## src/rtl/dijkstra_controller_if.sv

```systemverilog
`default_nettype none
// ============================================================================
// Module  : dijkstra_controller_if
// Brief   : Host, adjacency, distance/min store and VisitedStore signals
//           seen by the Dijkstra sequencing controller.
// Rev     : 1.0
// ============================================================================
interface dijkstra_controller_if #(
  parameter int INDEX_WIDTH = 8,
  parameter int VALUE_WIDTH = 16
);
  // host side
  logic                   start;
  logic [INDEX_WIDTH-1:0] number_of_nodes;
  logic [INDEX_WIDTH-1:0] source_node;
  logic                   busy;
  logic                   done;
  logic                   error;

  // adjacency memory
  logic [INDEX_WIDTH-1:0] adj_row;
  logic [INDEX_WIDTH-1:0] adj_col;
  logic [VALUE_WIDTH-1:0] adj_weight;

  // distance / min store
  logic [INDEX_WIDTH-1:0] dist_rd_index;
  logic [VALUE_WIDTH-1:0] dist_rd_value;
  logic                   dist_wr_en;
  logic [INDEX_WIDTH-1:0] dist_wr_index;
  logic [VALUE_WIDTH-1:0] dist_wr_value;
  logic [INDEX_WIDTH-1:0] dist_wr_prev;
  logic                   dist_retire_en;
  logic [INDEX_WIDTH-1:0] min_index;
  logic [VALUE_WIDTH-1:0] min_value;
  logic [INDEX_WIDTH-1:0] min_prev;

  // VisitedStore
  logic                   vs_set_en;
  logic [INDEX_WIDTH-1:0] vs_index;
  logic [INDEX_WIDTH-1:0] vs_prev_node;
  logic [INDEX_WIDTH-1:0] unvisited_nodes;

  modport master (
    input  start, number_of_nodes, source_node,
    input  adj_weight, dist_rd_value,
    input  min_index, min_value, min_prev, unvisited_nodes,
    output busy, done, error,
    output adj_row, adj_col, dist_rd_index,
    output dist_wr_en, dist_wr_index, dist_wr_value, dist_wr_prev,
    output dist_retire_en,
    output vs_set_en, vs_index, vs_prev_node
  );

  modport slave (
    output start, number_of_nodes, source_node,
    output adj_weight, dist_rd_value,
    output min_index, min_value, min_prev, unvisited_nodes,
    input  busy, done, error,
    input  adj_row, adj_col, dist_rd_index,
    input  dist_wr_en, dist_wr_index, dist_wr_value, dist_wr_prev,
    input  dist_retire_en,
    input  vs_set_en, vs_index, vs_prev_node
  );
endinterface
`default_nettype wire

```

## src/rtl/dijkstra_controller.sv

```systemverilog
`default_nettype none
// ============================================================================
// Module  : dijkstra_controller
// Brief   : Sequencing FSM of the Dijkstra engine: init, select, visit and a
//           two-stage relax scan over the adjacency row of the visited node.
// Rev     : 1.0
// ============================================================================
module dijkstra_controller #(
  parameter int MAX_NODES   = 256,
  parameter int INDEX_WIDTH = 8,
  parameter int VALUE_WIDTH = 16
) (
  input  wire logic             clock,
  input  wire logic             reset,
  dijkstra_controller_if.master bus
);

  // The counter must reach N (drain cycle), so it is one bit wider than an index.
  localparam int c_cnt_w = ($clog2(MAX_NODES + 1) > INDEX_WIDTH) ?
                           $clog2(MAX_NODES + 1) : INDEX_WIDTH + 1;
  localparam logic [VALUE_WIDTH-1:0] c_inf = '1;

  typedef enum logic [2:0] {
    S_IDLE   = 3'd0,
    S_INIT   = 3'd1,
    S_SELECT = 3'd2,
    S_VISIT  = 3'd3,
    S_SCAN   = 3'd4,
    S_DONE   = 3'd5
  } state_t;

  state_t                 state_q,    state_d;
  logic [INDEX_WIDTH-1:0] n_q,        n_d;
  logic [INDEX_WIDTH-1:0] src_q,      src_d;
  logic [INDEX_WIDTH-1:0] cur_q,      cur_d;
  logic [VALUE_WIDTH-1:0] cur_dist_q, cur_dist_d;
  logic [c_cnt_w-1:0]     cnt_q,      cnt_d;
  logic                   err_q,      err_d;
  logic                   s2_valid_q, s2_valid_d;
  logic [INDEX_WIDTH-1:0] s2_col_q,   s2_col_d;

  logic [c_cnt_w-1:0]     w_n_ext;
  logic [INDEX_WIDTH-1:0] w_idx;
  logic                   w_init_last;
  logic                   w_issue;
  logic                   w_scan_end;
  logic [VALUE_WIDTH:0]   w_sum;
  logic                   w_relax;
  logic                   w_start_err;

  assign w_n_ext     = c_cnt_w'(n_q);
  assign w_idx       = cnt_q[INDEX_WIDTH-1:0];
  assign w_init_last = (cnt_q == (w_n_ext - c_cnt_w'(1)));
  assign w_issue     = (cnt_q < w_n_ext);
  assign w_scan_end  = (cnt_q == w_n_ext);
  assign w_start_err = (bus.number_of_nodes == '0) ||
                       (bus.source_node >= bus.number_of_nodes);

  // Stage 2 of the scan: data for column s2_col_q arrives one cycle after issue.
  assign w_sum   = {1'b0, cur_dist_q} + {1'b0, bus.adj_weight};
  assign w_relax = (state_q == S_SCAN) && s2_valid_q &&
                   (bus.adj_weight != '0) &&
                   (s2_col_q != cur_q) &&
                   (w_sum < {1'b0, c_inf}) &&
                   (w_sum < {1'b0, bus.dist_rd_value});

  always_ff @(posedge clock or negedge reset) begin
    if (!reset) begin
      state_q    <= S_IDLE;
      n_q        <= '0;
      src_q      <= '0;
      cur_q      <= '0;
      cur_dist_q <= '0;
      cnt_q      <= '0;
      err_q      <= 1'b0;
      s2_valid_q <= 1'b0;
      s2_col_q   <= '0;
    end else begin
      state_q    <= state_d;
      n_q        <= n_d;
      src_q      <= src_d;
      cur_q      <= cur_d;
      cur_dist_q <= cur_dist_d;
      cnt_q      <= cnt_d;
      err_q      <= err_d;
      s2_valid_q <= s2_valid_d;
      s2_col_q   <= s2_col_d;
    end
  end

  always_comb begin
    state_d    = state_q;
    n_d        = n_q;
    src_d      = src_q;
    cur_d      = cur_q;
    cur_dist_d = cur_dist_q;
    cnt_d      = cnt_q;
    err_d      = err_q;
    s2_valid_d = 1'b0;
    s2_col_d   = s2_col_q;

    bus.busy           = 1'b0;
    bus.done           = 1'b0;
    bus.error          = 1'b0;
    bus.adj_row        = '0;
    bus.adj_col        = '0;
    bus.dist_rd_index  = '0;
    bus.dist_wr_en     = 1'b0;
    bus.dist_wr_index  = '0;
    bus.dist_wr_value  = '0;
    bus.dist_wr_prev   = '0;
    bus.dist_retire_en = 1'b0;
    bus.vs_set_en      = 1'b0;
    bus.vs_index       = '0;
    bus.vs_prev_node   = '0;

    case (state_q)
      S_IDLE: begin
        if (bus.start) begin
          n_d     = bus.number_of_nodes;
          src_d   = bus.source_node;
          cur_d   = bus.source_node;
          cnt_d   = '0;
          err_d   = w_start_err;
          state_d = w_start_err ? S_DONE : S_INIT;
        end
      end

      S_INIT: begin
        bus.busy          = 1'b1;
        bus.dist_wr_en    = 1'b1;
        bus.dist_wr_index = w_idx;
        bus.dist_wr_value = (w_idx == src_q) ? '0 : c_inf;
        bus.dist_wr_prev  = w_idx;
        cnt_d             = cnt_q + c_cnt_w'(1);
        if (w_init_last) begin
          state_d = S_SELECT;
        end
      end

      S_SELECT: begin
        bus.busy = 1'b1;
        state_d  = S_VISIT;
      end

      S_VISIT: begin
        bus.busy = 1'b1;
        if ((bus.unvisited_nodes == '0) || (bus.min_value == c_inf)) begin
          state_d = S_DONE;
        end else begin
          bus.vs_set_en      = 1'b1;
          bus.vs_index       = bus.min_index;
          bus.vs_prev_node   = bus.min_prev;
          bus.dist_retire_en = 1'b1;
          cur_d              = bus.min_index;
          cur_dist_d         = bus.min_value;
          cnt_d              = '0;
          state_d            = S_SCAN;
        end
      end

      S_SCAN: begin
        bus.busy = 1'b1;
        if (w_issue) begin
          bus.adj_row       = cur_q;
          bus.adj_col       = w_idx;
          bus.dist_rd_index = w_idx;
          s2_valid_d        = 1'b1;
          s2_col_d          = w_idx;
        end
        if (w_relax) begin
          bus.dist_wr_en    = 1'b1;
          bus.dist_wr_index = s2_col_q;
          bus.dist_wr_value = w_sum[VALUE_WIDTH-1:0];
          bus.dist_wr_prev  = cur_q;
        end
        cnt_d = cnt_q + c_cnt_w'(1);
        if (w_scan_end) begin
          state_d = S_SELECT;
        end
      end

      S_DONE: begin
        bus.done  = 1'b1;
        bus.error = err_q;
        state_d   = S_IDLE;
      end

      default: begin
        state_d = S_IDLE;
      end
    endcase
  end

endmodule
`default_nettype wire

```

## src/flat_wrapper.sv

```systemverilog
// flat-port wrapper written by rule: the top's interface ports become plain ports
module dijkstra_controller_flat 
#(
  parameter int MAX_NODES   = 256,
  parameter int INDEX_WIDTH = 8,
  parameter int VALUE_WIDTH = 16
)
  (clock, reset, bus_start, bus_number_of_nodes, bus_source_node, bus_adj_weight, bus_dist_rd_value, bus_min_index, bus_min_value, bus_min_prev, bus_unvisited_nodes, bus_busy, bus_done, bus_error, bus_adj_row, bus_adj_col, bus_dist_rd_index, bus_dist_wr_en, bus_dist_wr_index, bus_dist_wr_value, bus_dist_wr_prev, bus_dist_retire_en, bus_vs_set_en, bus_vs_index, bus_vs_prev_node);
  dijkstra_controller_if #(.INDEX_WIDTH(INDEX_WIDTH), .VALUE_WIDTH(VALUE_WIDTH)) bus_i ();
  input  wire logic clock;
  input  wire logic reset;
  input wire logic [$bits(bus_i.start)-1:0] bus_start;
  input wire logic [$bits(bus_i.number_of_nodes)-1:0] bus_number_of_nodes;
  input wire logic [$bits(bus_i.source_node)-1:0] bus_source_node;
  input wire logic [$bits(bus_i.adj_weight)-1:0] bus_adj_weight;
  input wire logic [$bits(bus_i.dist_rd_value)-1:0] bus_dist_rd_value;
  input wire logic [$bits(bus_i.min_index)-1:0] bus_min_index;
  input wire logic [$bits(bus_i.min_value)-1:0] bus_min_value;
  input wire logic [$bits(bus_i.min_prev)-1:0] bus_min_prev;
  input wire logic [$bits(bus_i.unvisited_nodes)-1:0] bus_unvisited_nodes;
  output wire logic [$bits(bus_i.busy)-1:0] bus_busy;
  output wire logic [$bits(bus_i.done)-1:0] bus_done;
  output wire logic [$bits(bus_i.error)-1:0] bus_error;
  output wire logic [$bits(bus_i.adj_row)-1:0] bus_adj_row;
  output wire logic [$bits(bus_i.adj_col)-1:0] bus_adj_col;
  output wire logic [$bits(bus_i.dist_rd_index)-1:0] bus_dist_rd_index;
  output wire logic [$bits(bus_i.dist_wr_en)-1:0] bus_dist_wr_en;
  output wire logic [$bits(bus_i.dist_wr_index)-1:0] bus_dist_wr_index;
  output wire logic [$bits(bus_i.dist_wr_value)-1:0] bus_dist_wr_value;
  output wire logic [$bits(bus_i.dist_wr_prev)-1:0] bus_dist_wr_prev;
  output wire logic [$bits(bus_i.dist_retire_en)-1:0] bus_dist_retire_en;
  output wire logic [$bits(bus_i.vs_set_en)-1:0] bus_vs_set_en;
  output wire logic [$bits(bus_i.vs_index)-1:0] bus_vs_index;
  output wire logic [$bits(bus_i.vs_prev_node)-1:0] bus_vs_prev_node;
  assign bus_i.start = bus_start;
  assign bus_i.number_of_nodes = bus_number_of_nodes;
  assign bus_i.source_node = bus_source_node;
  assign bus_i.adj_weight = bus_adj_weight;
  assign bus_i.dist_rd_value = bus_dist_rd_value;
  assign bus_i.min_index = bus_min_index;
  assign bus_i.min_value = bus_min_value;
  assign bus_i.min_prev = bus_min_prev;
  assign bus_i.unvisited_nodes = bus_unvisited_nodes;
  assign bus_busy = bus_i.busy;
  assign bus_done = bus_i.done;
  assign bus_error = bus_i.error;
  assign bus_adj_row = bus_i.adj_row;
  assign bus_adj_col = bus_i.adj_col;
  assign bus_dist_rd_index = bus_i.dist_rd_index;
  assign bus_dist_wr_en = bus_i.dist_wr_en;
  assign bus_dist_wr_index = bus_i.dist_wr_index;
  assign bus_dist_wr_value = bus_i.dist_wr_value;
  assign bus_dist_wr_prev = bus_i.dist_wr_prev;
  assign bus_dist_retire_en = bus_i.dist_retire_en;
  assign bus_vs_set_en = bus_i.vs_set_en;
  assign bus_vs_index = bus_i.vs_index;
  assign bus_vs_prev_node = bus_i.vs_prev_node;
  dijkstra_controller #(.MAX_NODES(MAX_NODES), .INDEX_WIDTH(INDEX_WIDTH), .VALUE_WIDTH(VALUE_WIDTH)) u_core (.clock(clock), .reset(reset), .bus(bus_i));
endmodule
```

## config.mk

```make
export PLATFORM = ihp-sg13g2
export DESIGN_NAME = dijkstra_controller_flat
export DESIGN_NICKNAME = d
export VERILOG_FILES = /design/src/rtl/dijkstra_controller_if.sv /design/src/rtl/dijkstra_controller.sv /design/src/flat_wrapper.sv
export SDC_FILE = /design/constraint.sdc
export NUM_CORES = 1
export LEC_CHECK = 0
export BUFFER_PORTS_ARGS = -buffer_cell sg13g2_buf_2
export CORE_AREA = 20 20 141 204
export DETAILED_ROUTE_END_ITERATION = 10
export DIE_AREA = 0 0 161 224
export PLACE_DENSITY = 0.89
export SYNTH_ARGS = -nofsm -noshare
export SYNTH_HDL_FRONTEND = slang
export SYNTH_SLANG_ARGS = --single-unit
export TNS_END_PERCENT = 10
```

## constraint.sdc

```tcl
create_clock -name clock -period 2.4 [get_ports clock]
set_clock_uncertainty 0.2 [all_clocks]
set_input_delay 0.24 -clock clock [delete_from_list [all_inputs] [get_ports clock]]
set_output_delay 0.24 -clock clock [all_outputs]
set_load 0.005 [all_outputs]
```

==> results.sh, run 1 <==
export IMPL_run_status="finished, violations left"
export IMPL_failed_checks="fanout limit, setup timing"
export IMPL_top_ff_cell_synth="sg13g2_dfrbpq_1"
export IMPL_synth_net_count=920
export IMPL_comb_power_share_pct=55.3
export IMPL_synth_lib_cells_used_distinct=33
export IMPL_path_class="reg2out"
export IMPL_yosys_warnings=1
export IMPL_die_height_um=224
export IMPL_antenna_violating_nets_remaining=0
export IMPL_globalRouteTotalUtil_pct=11.91
export IMPL_design_core_area_um2=21400
export IMPL_top_level_ports=169
export IMPL_dpl_cell_count=1099
export IMPL_post_drt_via_cell_ratio=6.597
export IMPL_clock_pin_slew_worst_setup_and_hold_paths_ns=0.03
export IMPL_layout_cells_non_filler=1175
export IMPL_synthCells=829
export IMPL_startpoint_kind_of_the_worst_setup_timing_path="register"
export IMPL_floorplan_die_area_um2=36060
export IMPL_highest_cell_delay_on_the_worst_timing_path_ns=0.23
export IMPL_relative_area_change_from_synthesis_to_final_layout_pct=35.29
export IMPL_drive_above_1_share_pct=21.96
export IMPL_post_route_drc_count=0
export IMPL_wl_um=33180
export IMPL_drt_metal2_wl_um=17230
export IMPL_power_frac_seq_pct=28.0
export IMPL_gpl_final_weighted_congestion=0.5857
export IMPL_average_size_of_a_mapped_cell_um2=13.17
export IMPL_clkLatencyLatePin_ns=0.29
export IMPL_hold_violations_final=0
export IMPL_cp_arrival_ns=2.73
export IMPL_power_per_cell_area_nw_per_um2=557.8
export IMPL_setup_worst_path_end_class="output pin"
export IMPL_yosysSeqAreaShare_pct=27.81
export IMPL_fin_crit_sh_pct=132.1
export IMPL_tritoncts="built"
export IMPL_ys_seq_elements=62
export IMPL_finalNetCount=1266
export IMPL_relSlewSlack_pct=89.04
export IMPL_cellInternalPower_mw=5.196
export IMPL_drv_fanout=1
export IMPL_clock_power_share_pct=16.7
export IMPL_cts_buffers_inserted=17
export IMPL_rsz0062_at_grt="true"
export IMPL_cts_root_to_sink_buffers=2
export IMPL_wl_per_cell_um=28.24
export IMPL_clock_sinks=62
export IMPL_finalSetupViolCount=53
export IMPL_top_signal_layer_used="Metal5"
export IMPL_post_syn_area_um2=10920
export IMPL_switching_part_of_the_total_power_pct=36.94
export IMPL_maximum_capacitance_violations=0
export IMPL_initialDrtViolationCount=668
export IMPL_crit_required_ns=1.96
export IMPL_maximum_number_of_pins_on_one_net_before_global_route_repair=17
export IMPL_fin_crit_ns=3.170
export IMPL_switchingPower_mw=3.044
export IMPL_timing_worst_slew_pin_value_ns=0.2749
export IMPL_initial_utilization_pct=51.02
export IMPL_final_global_route_overflow_total=0
export IMPL_tapCellCount=0
export IMPL_detailed_place_area_um2=13070
export IMPL_max_freq_mhz=315.5
export IMPL_numPortBuffers=168
export IMPL_antenna_found_initial=0
export IMPL_design_area_um2=14770
export IMPL_vdd_ir_drop_max_mv=8.630
export IMPL_critical_path_top_cell_by_count="sg13g2_buf_2"
export IMPL_critical_path_slowest_cell="sg13g2_and4_1"
export IMPL_fill_cells=975
export IMPL_dr_total_vias=7752
export IMPL_firstDrtPassIters=5
export IMPL_chipWidth_um=161
export IMPL_hold_path_class="in2reg"
export IMPL_post_route_worst_setup_slack_ns=-0.7696
export IMPL_worstPathMaxFanout=4
export IMPL_hpwlAfterDp_um=24050
export IMPL_htree_levels=4
export IMPL_timing_max_transition_violations_final=0
export IMPL_metal4_wirelength_um=4516
export IMPL_first_global_vias=6805
export IMPL_path_cells="a21o_1 -> a221oi_1 -> buf_2 -> a21oi_2 -> o21ai_1 -> buf_2 -> buf_2 -> and3_2 -> nor4_1 -> o21ai_1 -> and4_1 -> a221oi_1 -> or3_1 -> buf_8 -> buf_16 -> buf_16 -> o21ai_1 -> buf_2"
export IMPL_total_leakage_power_nw=547.5
export IMPL_antenna_diode_count=0
export IMPL_fp_row_count=47
export IMPL_cts_root_buffer="sg13g2_buf_8"
export IMPL_grt_first_pass_wirelength_um=48770
export IMPL_metal3WireLength_um=11420
-- synth_stat cells, types with 15 or more instances --
cell             number  area (um2)
sg13g2_nand2_1       79       573.4
sg13g2_or2_1         16       145.2
sg13g2_a22oi_1       30       325.5
sg13g2_nor3_1        27       244.9
sg13g2_nor2_1        40       290.3
sg13g2_buf_1         67       486.3
sg13g2_a21oi_1       42       381.0
sg13g2_mux2_1        48       870.9
sg13g2_o21ai_1       98       889.1
sg13g2_inv_1         41       223.2
sg13g2_nand2b_1      17       154.2
sg13g2_xor2_1        36       522.5
sg13g2_a221oi_1      18       261.3
sg13g2_a21o_1        15       190.5
sg13g2_dfrbpq_1      62        3037
sg13g2_and2_1        57       517.1
sg13g2_xnor2_1       24       348.4
sg13g2_nand3_1       24       217.7
sg13g2_nor4_1        18       196.0
-- state kept, by name (all words and copies together) (netlist names) --
signal	flops
u_core.cnt_q	9
u_core.err_q	1
u_core.cur_dist_q	16
u_core.n_q	8
u_core.s2_col_q	8
u_core.s2_valid_q	1
u_core.state_q	3
u_core.src_q	8
u_core.cur_q	8
-- cell families (layout without fill, tap and decap cells) --
family / after synthesis / count (layout) / synth area share, %
AO/OA/AOI/OAI: 207 / 207 / 19.28
AND/OR/NAND/NOR: 325 / 325 / 26.32
buffers and inverters: 127 / 473 / 10.63
XOR/XNOR: 60 / 60 / 7.976
flip-flops: 62 / 62 / 27.81
multiplexers: 48 / 48 / 7.976
-- final timing paths --
check	startpoint	endpoint	slack (ns)	depth (start not counted)
min	bus_min_index[3]	u_core.cur_q[3]$_DFFE_PN0P_	0.05	3
min reg2reg	u_core.src_q[5]$_DFFE_PN0P_	u_core.src_q[5]$_DFFE_PN0P_	0.09	2
max reg2reg	u_core.n_q[0]$_DFFE_PN0P_	u_core.s2_col_q[1]$_DFFE_PN0P_	0.22	13
min in group asynchronous	reset	u_core.cur_dist_q[8]$_DFFE_PN0P_	0.34	2
max in group asynchronous	reset	u_core.n_q[1]$_DFFE_PN0P_	1.06	5
max	u_core.cur_dist_q[0]$_DFFE_PN0P_	bus_dist_wr_prev[3]	-0.77	18
-- cell type report --
| type | count | area (um2) | area share (%) |
|---|---|---|---|
| multi-input cells | 640 | 6793 | 45.98 |
| repair buffers | 413 | 3950 | 26.73 |
| flip-flops and latches | 62 | 3048 | 20.63 |
| clock buffers | 17 | 749.3 | 5.072 |
| inverters | 41 | 223.2 | 1.510 |
| clock inverters | 2 | 10.89 | 0.07368 |
-- power by group through the flow --
| stage | registers [mW] | clock network, mW | logic [mW] |
|---|---|---|---|
| 2_1_floorplan | 2.11 | 0 | 2.99 |
| 3_3_place_gp | 2.27 | 0 | 3.81 |
| 3_5_place_dp | 2.28 | 0 | 3.92 |
| 4_1_cts | 2.28 | 1.37 | 4.17 |
| 5_1_grt | 2.35 | 1.43 | 4.94 |
| 6_report | 2.31 | 1.37 | 4.56 |
-- critical path, delay by kind of cell, from the launching register on --
family | cells | cell delay, ns
AO/OA/AOI/OAI | 7 | 0.86
buffers and inverters | 7 | 0.71
AND/OR/NAND/NOR | 4 | 0.65
flip-flops | 1 | 0.19
-- metal layers --
metal   track usage, %  vias up
Metal1               -     3594
Metal2           34.31     3525
Metal3           14.29      629
Metal4           1.558        4
Metal5               0        -
-- placed cells by master (no fill, tap or decap), types with 37 or more instances in the layout --
| cell | n |
|---|---|
| sg13g2_a21oi_1 | 37 |
| sg13g2_mux2_1 | 48 |
| sg13g2_buf_2 | 198 |
| sg13g2_and2_1 | 57 |
| sg13g2_o21ai_1 | 98 |
| sg13g2_dfrbpq_1 | 56 |
| sg13g2_nand2_1 | 79 |
| sg13g2_buf_1 | 164 |
| sg13g2_inv_1 | 43 |
| sg13g2_nor2_1 | 39 |
-- repair_timing --
item                                   4_1_cts  5_1_grt
setup endpoints to repair                   57       57
setup buffers                               16        9
endpoints found under the hold margin       35        0
gates resized for setup                     16       23
pin swaps                                   31       23
hold buffers                                34        0
-- stage by stage --
stage | utilization [%] | total power, mW | setup WS [ns] | hold slack, ns | TNS, ns
final | 69.03 | 8.241 | -0.7696 | 0.04847 | -23.79
after global routing | 69.03 | 8.717 | -0.9652 | 0.02717 | -34.39
after CTS | 68.09 | 7.822 | -0.6780 | 0.02681 | -21.61
after detailed placement | 61.05 | 6.202 | -0.4786 | 0.08624 | -13.96
after global placement | 61.05 | 6.080 | -0.3686 | 0.07995 | -11.39
after floorplan | - | 5.100 | -0.1081 | 0.07036 | -3.219
Power figures use the tool's default switching activity.
==> inputs of run 2 (changes only) <==
Settings changed: SETUP_SLACK_MARGIN set to 0.3.
==> run 2 against run 1 <==
Net effect:
- the flow still finishes with violations (fanout limit, setup timing)
- sequential cell count unchanged
- die area unchanged
- worst setup slack got worse by 0.033 ns
- power increased by 3.4%
- first-iteration DRC count increased by 12%
- largest cell class unchanged
==> results.sh, run 2 (synthesis gave the netlist of run 1 again) <==
export IMPL_hold_ws_ns=0.04694
export IMPL_whs_path_depth=3
export IMPL_timing_max_transition_violations_final=0
export IMPL_clock_power_share_pct=16.0
export IMPL_antenna_diode_count=0
export IMPL_reg_top3="u_core.cur_dist_q (16), u_core.cnt_q (9)"
export IMPL_numPortBuffers=168
export IMPL_gpl_final_weighted_congestion=0.5857
export IMPL_hold_path_class="in2reg"
export IMPL_post_drt_via_cell_ratio=6.683
export IMPL_metal4_usage_pct=1.842
export IMPL_path_class="reg2out"
export IMPL_fin_crit_sh_pct=133.4
export IMPL_drt_metal2_wl_um=17640
export IMPL_die_height_um=224
export IMPL_crit_required_ns=1.96
export IMPL_clock_sinks=62
export IMPL_dpl_cell_count=1099
export IMPL_total_leakage_power_nw=543.0
export IMPL_fin_crit_ns=3.202
export IMPL_switchingPower_mw=3.127
export IMPL_tapCellCount=0
export IMPL_grt_use_metal2_pct=33.89
export IMPL_reg2reg_from="u_core.n_q[0]$_DFFE_PN0P_"
export IMPL_cts_root_buffer="sg13g2_buf_8"
export IMPL_initial_utilization_pct=51.02
export IMPL_clkLatencyLatePin_ns=0.29
export IMPL_min_to="u_core.cur_q[3]$_DFFE_PN0P_"
export IMPL_post_route_drc_count=0
export IMPL_grt_util_metal3_pct=14.34
export IMPL_maximum_number_of_pins_on_one_net_before_global_route_repair=17
export IMPL_vdd_ir_drop_max_mv=13.36
export IMPL_post_route_worst_setup_slack_ns=-0.8022
export IMPL_clock_pin_slew_worst_setup_and_hold_paths_ns=0.03
export IMPL_timing_rr_end="u_core.s2_col_q[1]$_DFFE_PN0P_"
export IMPL_setup_worst_path_end_class="output pin"
export IMPL_relSlewSlack_pct=88.61
export IMPL_layout_cells_most_common_list="sg13g2_buf_2, sg13g2_buf_1, sg13g2_o21ai_1"
export IMPL_largest_register="u_core.cur_dist_q"
export IMPL_power_per_cell_area_nw_per_um2=566.9
export IMPL_r2r_setup_slack_ns=0.24
export IMPL_relative_area_change_from_synthesis_to_final_layout_pct=37.66
export IMPL_failed_checks="fanout limit, setup timing"
export IMPL_globalRouteTotalUtil_pct=11.90
export IMPL_hold_start="bus_min_index[3]"
export IMPL_fp_row_count=47
export IMPL_floorplan_die_area_um2=36060
export IMPL_rsz0062_at_grt="true"
export IMPL_hold_violations_final=0
export IMPL_metal4_wirelength_um=4533
export IMPL_grt_first_pass_wirelength_um=48970
export IMPL_finalNetCount=1275
export IMPL_drv_fanout=1
export IMPL_hpwlAfterDp_um=24050
export IMPL_drive_above_1_share_pct=23.14
export IMPL_layout_cells_non_filler=1184
export IMPL_power_frac_seq_pct=27.1
export IMPL_max_freq_mhz=312.3
export IMPL_preCtsSetupSlack_ns=-0.4786
export IMPL_worstRegToRegCells=13
export IMPL_metal3WireLength_um=11750
export IMPL_timing_worst_slew_pin_value_ns=0.2856
export IMPL_tritoncts="built"
export IMPL_cts_buffers_inserted=17
export IMPL_first_global_vias=6891
export IMPL_run_status="finished, violations left"
export IMPL_mostFrequentLayoutCell="sg13g2_buf_2"
export IMPL_switching_part_of_the_total_power_pct=36.70
export IMPL_wl_per_cell_um=28.69
export IMPL_firstDrtPassIters=5
export IMPL_dr_total_vias=7913
export IMPL_largest_register_ff_count=16
export IMPL_cellInternalPower_mw=5.394
export IMPL_fin_tns_setup_ns=-25.02
export IMPL_busiest_layer="Metal2"
export IMPL_comb_power_share_pct=56.9
export IMPL_antenna_found_initial=0
export IMPL_chipWidth_um=161
export IMPL_maximum_capacitance_violations=0
export IMPL_worstPathMaxFanout=6
export IMPL_cts_root_to_sink_buffers=2
export IMPL_wl_um=33970
export IMPL_startpoint_kind_of_the_worst_setup_timing_path="register"
export IMPL_initialDrtViolationCount=746
export IMPL_final_global_route_overflow_total=0
export IMPL_top_level_ports=169
export IMPL_design_core_area_um2=21400
export IMPL_antenna_violating_nets_remaining=0
export IMPL_finalSetupViolCount=53
export IMPL_htree_levels=4
export IMPL_cp_arrival_ns=2.76
## run 2: worst max path at each step
stage                                startpoint                    to  slack [ns]  cells past startpoint
2_1_floorplan                 bus_adj_weight[0]   bus_dist_wr_prev[0]       -0.11                     17
3_3_place_gp                  bus_adj_weight[0]  bus_dist_wr_index[0]       -0.37                     17
3_5_place_dp                  bus_adj_weight[0]   bus_dist_wr_prev[2]       -0.48                     16
4_1_cts        u_core.cur_dist_q[1]$_DFFE_PN0P_   bus_dist_wr_prev[0]       -0.69                     18
5_1_grt        u_core.cur_dist_q[1]$_DFFE_PN0P_   bus_dist_wr_prev[3]       -0.97                     19
6_report       u_core.cur_dist_q[0]$_DFFE_PN0P_   bus_dist_wr_prev[3]       -0.80                     19
## run 2: routing by layer
layer   part of all wire (%)  vias to the layer above
Metal2                    52                     3630
Metal5                  0.12                        -
Metal1                     -                     3613
Metal3                    35                      659
Metal4                    13                       11
## run 2: timing repair
item,4_1_cts,5_1_grt
pin swaps,31,43
endpoints found under the hold margin,35,0
setup endpoints to repair,64,85
setup buffers,17,15
gates resized for setup,20,46
hold buffers,34,0
## run 2: cell type report
cell class,count,area (um2)
fillers,937,6370
clock buffers,17,749.3
repair buffers,422,4153
clock inverters,2,10.89
flip-flops and latches,62,3046
multi-input cells,640,6851
inverters,41,223.2
## run 2: per-stage QoR
step	utilization, %	power (mW)	cell area, um2
2_1_floorplan	-	5.100	10970
3_3_place_gp	61.05	6.080	13070
3_5_place_dp	61.05	6.202	13070
4_1_cts	68.32	7.906	14620
5_1_grt	70.24	9.007	15030
6_report	70.24	8.522	15030
## run 2: power by group through the flow
stage | combinational (mW) | clock, mW | sequential (mW)
after floorplan | 2.99 | 0 | 2.11
after global placement | 3.81 | 0 | 2.27
after detailed placement | 3.92 | 0 | 2.28
after CTS | 4.25 | 1.37 | 2.28
after global routing | 5.23 | 1.42 | 2.35
final | 4.85 | 1.37 | 2.31
## run 2: critical path, stage by stage, from the launching register on
cell             delay [ns]
sg13g2_dfrbpq_2        0.19
sg13g2_buf_2           0.08
sg13g2_and3_1          0.14
sg13g2_a221oi_1        0.06
sg13g2_buf_1           0.10
sg13g2_buf_2           0.10
sg13g2_a221oi_1        0.19
sg13g2_or3_1           0.14
sg13g2_buf_1           0.09
sg13g2_a21o_1          0.10
sg13g2_nand3_1         0.10
sg13g2_o21ai_1         0.18
sg13g2_and4_2          0.25
sg13g2_a221oi_1        0.09
sg13g2_or3_1           0.20
sg13g2_buf_8           0.10
sg13g2_buf_16          0.07
sg13g2_buf_16          0.07
sg13g2_o21ai_1         0.10
sg13g2_buf_2           0.11
==> inputs of run 3 (changes only) <==
Settings changed: ABC_AREA set to 1, CORE_AREA 20 20 141 204 to 20 20 131 188, DIE_AREA 0 0 161 224 to 0 0 151 208.
==> run 3 against run 2 <==
Net effect:
- the flow still finishes with violations (fanout limit, setup timing)
- first-iteration DRC count down 26%
- sequential share of layout area up 4.0 points
- register-to-register slack better by 0.16 ns
- sequential power down 4%
- wire length down 20%
- synthesized cell count down 10%
- area after synthesis down 20%
- count of clock-buffer cells in the layout unchanged
- non-clock buffer count down 95
- cell count down 11%
- critical path type unchanged
==> results.sh, run 3 <==
export IMPL_mostFrequentLayoutCell="sg13g2_buf_2"
export IMPL_initial_utilization_pct=48.83
export IMPL_chipWidth_um=151
export IMPL_worstPathMaxFanout=8
export IMPL_gpl_final_weighted_congestion=0.5369
export IMPL_switchingPower_mw=2.208
export IMPL_finalSetupViolCount=33
export IMPL_synth_net_count=835
export IMPL_critical_path_slowest_cell="sg13g2_dfrbpq_2"
export IMPL_post_route_drc_count=0
export IMPL_cellInternalPower_mw=4.268
export IMPL_run_status="finished, violations left"
export IMPL_firstDrtPassIters=5
export IMPL_design_core_area_um2=17940
export IMPL_largest_register="u_core.cur_dist_q"
export IMPL_power_per_cell_area_nw_per_um2=515.5
export IMPL_fp_row_count=43
export IMPL_top_ff_cell_synth="sg13g2_dfrbpq_1"
export IMPL_yosys_warnings=1
export IMPL_switching_part_of_the_total_power_pct=34.10
export IMPL_max_freq_mhz=331.3
export IMPL_utilization_of_the_core_after_routing_pct=70.02
export IMPL_fin_crit_sh_pct=125.8
export IMPL_drv_fanout=1
export IMPL_design_area_um2=12560
export IMPL_rsz0062_at_grt="true"
export IMPL_highest_cell_delay_on_the_worst_timing_path_ns=0.19
export IMPL_timing_worst_slew_pin_value_ns=0.3885
export IMPL_reg2reg_from="u_core.n_q[1]$_DFFE_PN0P_"
export IMPL_timing_rr_end="u_core.state_q[0]$_DFFE_PN0P_"
export IMPL_yosysSeqAreaShare_pct=34.67
export IMPL_hold_violations_final=0
export IMPL_cts_buffers_inserted=17
export IMPL_synthCells=744
export IMPL_antenna_violating_nets_remaining=0
export IMPL_failed_checks="fanout limit, setup timing"
export IMPL_relSlewSlack_pct=84.50
export IMPL_drt_metal2_wl_um=15050
export IMPL_yosys_area_top_type="sg13g2_dfrbpq_1"
export IMPL_critical_path_top_cell_by_count="sg13g2_nand2_2"
export IMPL_clock_power_share_pct=21.2
export IMPL_dpl_cell_count=982
export IMPL_die_height_um=208
export IMPL_crit_required_ns=1.96
export IMPL_cts_root_buffer="sg13g2_buf_8"
export IMPL_hold_start="bus_start"
export IMPL_clkLatencyLatePin_ns=0.29
export IMPL_cp_arrival_ns=2.58
export IMPL_clock_sinks=62
export IMPL_power_frac_seq_pct=34.1
export IMPL_synth_top_cells_by_area="sg13g2_dfrbpq_1, sg13g2_nand2_1, sg13g2_inv_1"
export IMPL_cts_root_to_sink_buffers=2
export IMPL_timing_max_transition_violations_final=0
export IMPL_startpoint_kind_of_the_worst_setup_timing_path="register"
export IMPL_layout_cells_non_filler=1057
export IMPL_layout_cells_most_common_list="sg13g2_buf_2, sg13g2_nand2_1, sg13g2_buf_1"
export IMPL_final_global_route_overflow_total=0
export IMPL_post_route_worst_setup_slack_ns=-0.6181
export IMPL_fin_crit_ns=3.018
export IMPL_initialDrtViolationCount=554
export IMPL_reg_top3="u_core.cur_dist_q (16), u_core.cnt_q (9)"
export IMPL_post_syn_area_um2=8762
export IMPL_drive_above_1_share_pct=24.88
export IMPL_metal3WireLength_um=8404
export IMPL_vdd_ir_drop_max_mv=12.62
export IMPL_tapCellCount=0
export IMPL_grt_first_pass_wirelength_um=37910
export IMPL_setup_worst_path_end_class="output pin"
export IMPL_floorplan_die_area_um2=31410
export IMPL_critPathLaunch="u_core.cur_dist_q[1]$_DFFE_PN0P_"
export IMPL_htree_levels=4
export IMPL_comb_power_share_pct=44.7
export IMPL_r2r_setup_slack_ns=0.40
export IMPL_worstRegToRegCells=12
export IMPL_hpwlAfterDp_um=20090
export IMPL_post_synth_top_area_fraction_pct=34.67
export IMPL_antenna_found_initial=0
export IMPL_fill_cells=845
export IMPL_wl_um=27200
export IMPL_clock_pin_slew_worst_setup_and_hold_paths_ns=0.03
export IMPL_largest_register_ff_count=16
export IMPL_numPortBuffers=168
export IMPL_post_drt_via_cell_ratio=5.933
export IMPL_maximum_capacitance_violations=0
export IMPL_path_class="reg2out"
export IMPL_relative_area_change_from_synthesis_to_final_layout_pct=43.40
export IMPL_post_synth_most_frequent_cells="sg13g2_nand2_1, sg13g2_inv_1, sg13g2_nor2_1"
export IMPL_wl_per_cell_um=25.73
export IMPL_total_leakage_power_nw=444.6
export IMPL_hold_path_class="in2reg"
export IMPL_globalRouteTotalUtil_pct=11.09
export IMPL_min_to="u_core.n_q[7]$_DFFE_PN0P_"
export IMPL_dr_total_vias=6271
export IMPL_finalNetCount=1148
export IMPL_tritoncts="built"
export IMPL_metal4_wirelength_um=3692
export IMPL_average_size_of_a_mapped_cell_um2=11.78
export IMPL_synth_lib_cells_used_distinct=31
export IMPL_maximum_number_of_pins_on_one_net_before_global_route_repair=17
export IMPL_first_global_vias=5321
export IMPL_yosysMostFrequentCell="sg13g2_nand2_1"
export IMPL_whs_path_depth=3
export IMPL_detailed_place_area_um2=10810
export IMPL_antenna_diode_count=0
export IMPL_ys_seq_elements=62
export IMPL_top_level_ports=169
run 3: cell count changes after synthesis, moves of 17 or more:
cell | before | now
sg13g2_mux2_1 | 48 | 9
sg13g2_nor2_1 | 40 | 76
sg13g2_o21ai_1 | 98 | 54
sg13g2_nand2_1 | 79 | 181
sg13g2_xor2_1 | 36 | 10
sg13g2_nand3_1 | 24 | 57
sg13g2_buf_1 | 67 | 27
sg13g2_and2_1 | 57 | 3
sg13g2_a22oi_1 | 30 | 9
sg13g2_inv_1 | 41 | 107
sg13g2_a221oi_1 | 18 | 1
sg13g2_nor3_1 | 27 | 9
run 3: kinds of logic (layout without fill, tap and decap cells):
logic type	count (synthesis)	count (layout)	share of synthesized area, %
AO/OA/AOI/OAI	108	108	11.95
XOR/XNOR	26	26	4.307
buffers and inverters	141	454	10.27
flip-flops	62	62	34.67
multiplexers	10	10	2.092
AND/OR/NAND/NOR	397	397	36.72
run 3: worst max path at each step:
| stage | end | slack [ns] |
|---|---|---|
| after CTS | bus_dist_wr_index[4] | -0.52 |
| after global placement | bus_dist_wr_index[7] | -0.23 |
| after global routing | bus_dist_wr_index[0] | -0.88 |
| final | bus_dist_wr_index[0] | -0.62 |
| after detailed placement | bus_dist_wr_index[0] | -0.36 |
| after floorplan | bus_dist_wr_value[3] | 0.04 |
run 3: area by class of cell:
class	instances	area, um2	share of cell area (%)
multi-input combinational	541	4955	39.44
timing repair buffer	327	3210	25.55
sequential	62	3048	24.26
clock buffer	17	749.3	5.964
inverter	108	591.5	4.708
clock inverter	2	10.89	0.08664
run 3: metal layers:
metal	part of all wire [%]	track usage, %
Metal5	0.20	0
Metal4	14	1.094
Metal3	31	11.80
Metal2	55	34.10
run 3: through the flow:
stage | setup slack, ns | setup TNS (ns) | hold slack [ns] | power, mW
3_3_place_gp | -0.2258 | -6.619 | 0.08323 | 4.630
6_report | -0.6181 | -19.17 | 0.01966 | 6.477
5_1_grt | -0.8803 | -27.67 | 0.01865 | 6.858
4_1_cts | -0.5155 | -15.91 | 0.0002778 | 6.285
3_5_place_dp | -0.3627 | -10.58 | 0.09215 | 4.702
2_1_floorplan | 0.03983 | 0 | 0.06666 | 3.730
run 3: power by group through the flow:
stage / sequential (mW) / clock (mW) / combinational [mW]
6_report: 2.21 / 1.38 / 2.89
5_1_grt: 2.24 / 1.42 / 3.20
4_1_cts: 2.19 / 1.37 / 2.72
3_5_place_dp: 2.20 / 0 / 2.51
3_3_place_gp: 2.19 / 0 / 2.44
2_1_floorplan: 2.11 / 0 / 1.62
run 3: what timing repair did:
action,CTS,global route
endpoints found under the setup margin,55,62
setup buffers,18,6
pin swaps,35,20
gates resized for setup,29,33
endpoints found under the hold margin,32,0
hold buffers,32,0
gates cloned,0,0
run 3: worst max-delay path: cells and delay by family (launching register included):
kind                   cells  cell delay (ns)
AOI/OAI and AO/OA          2             0.17
buffers and inverters      7             0.54
DFF                        1             0.19
and+or+nand+nor           19             1.37
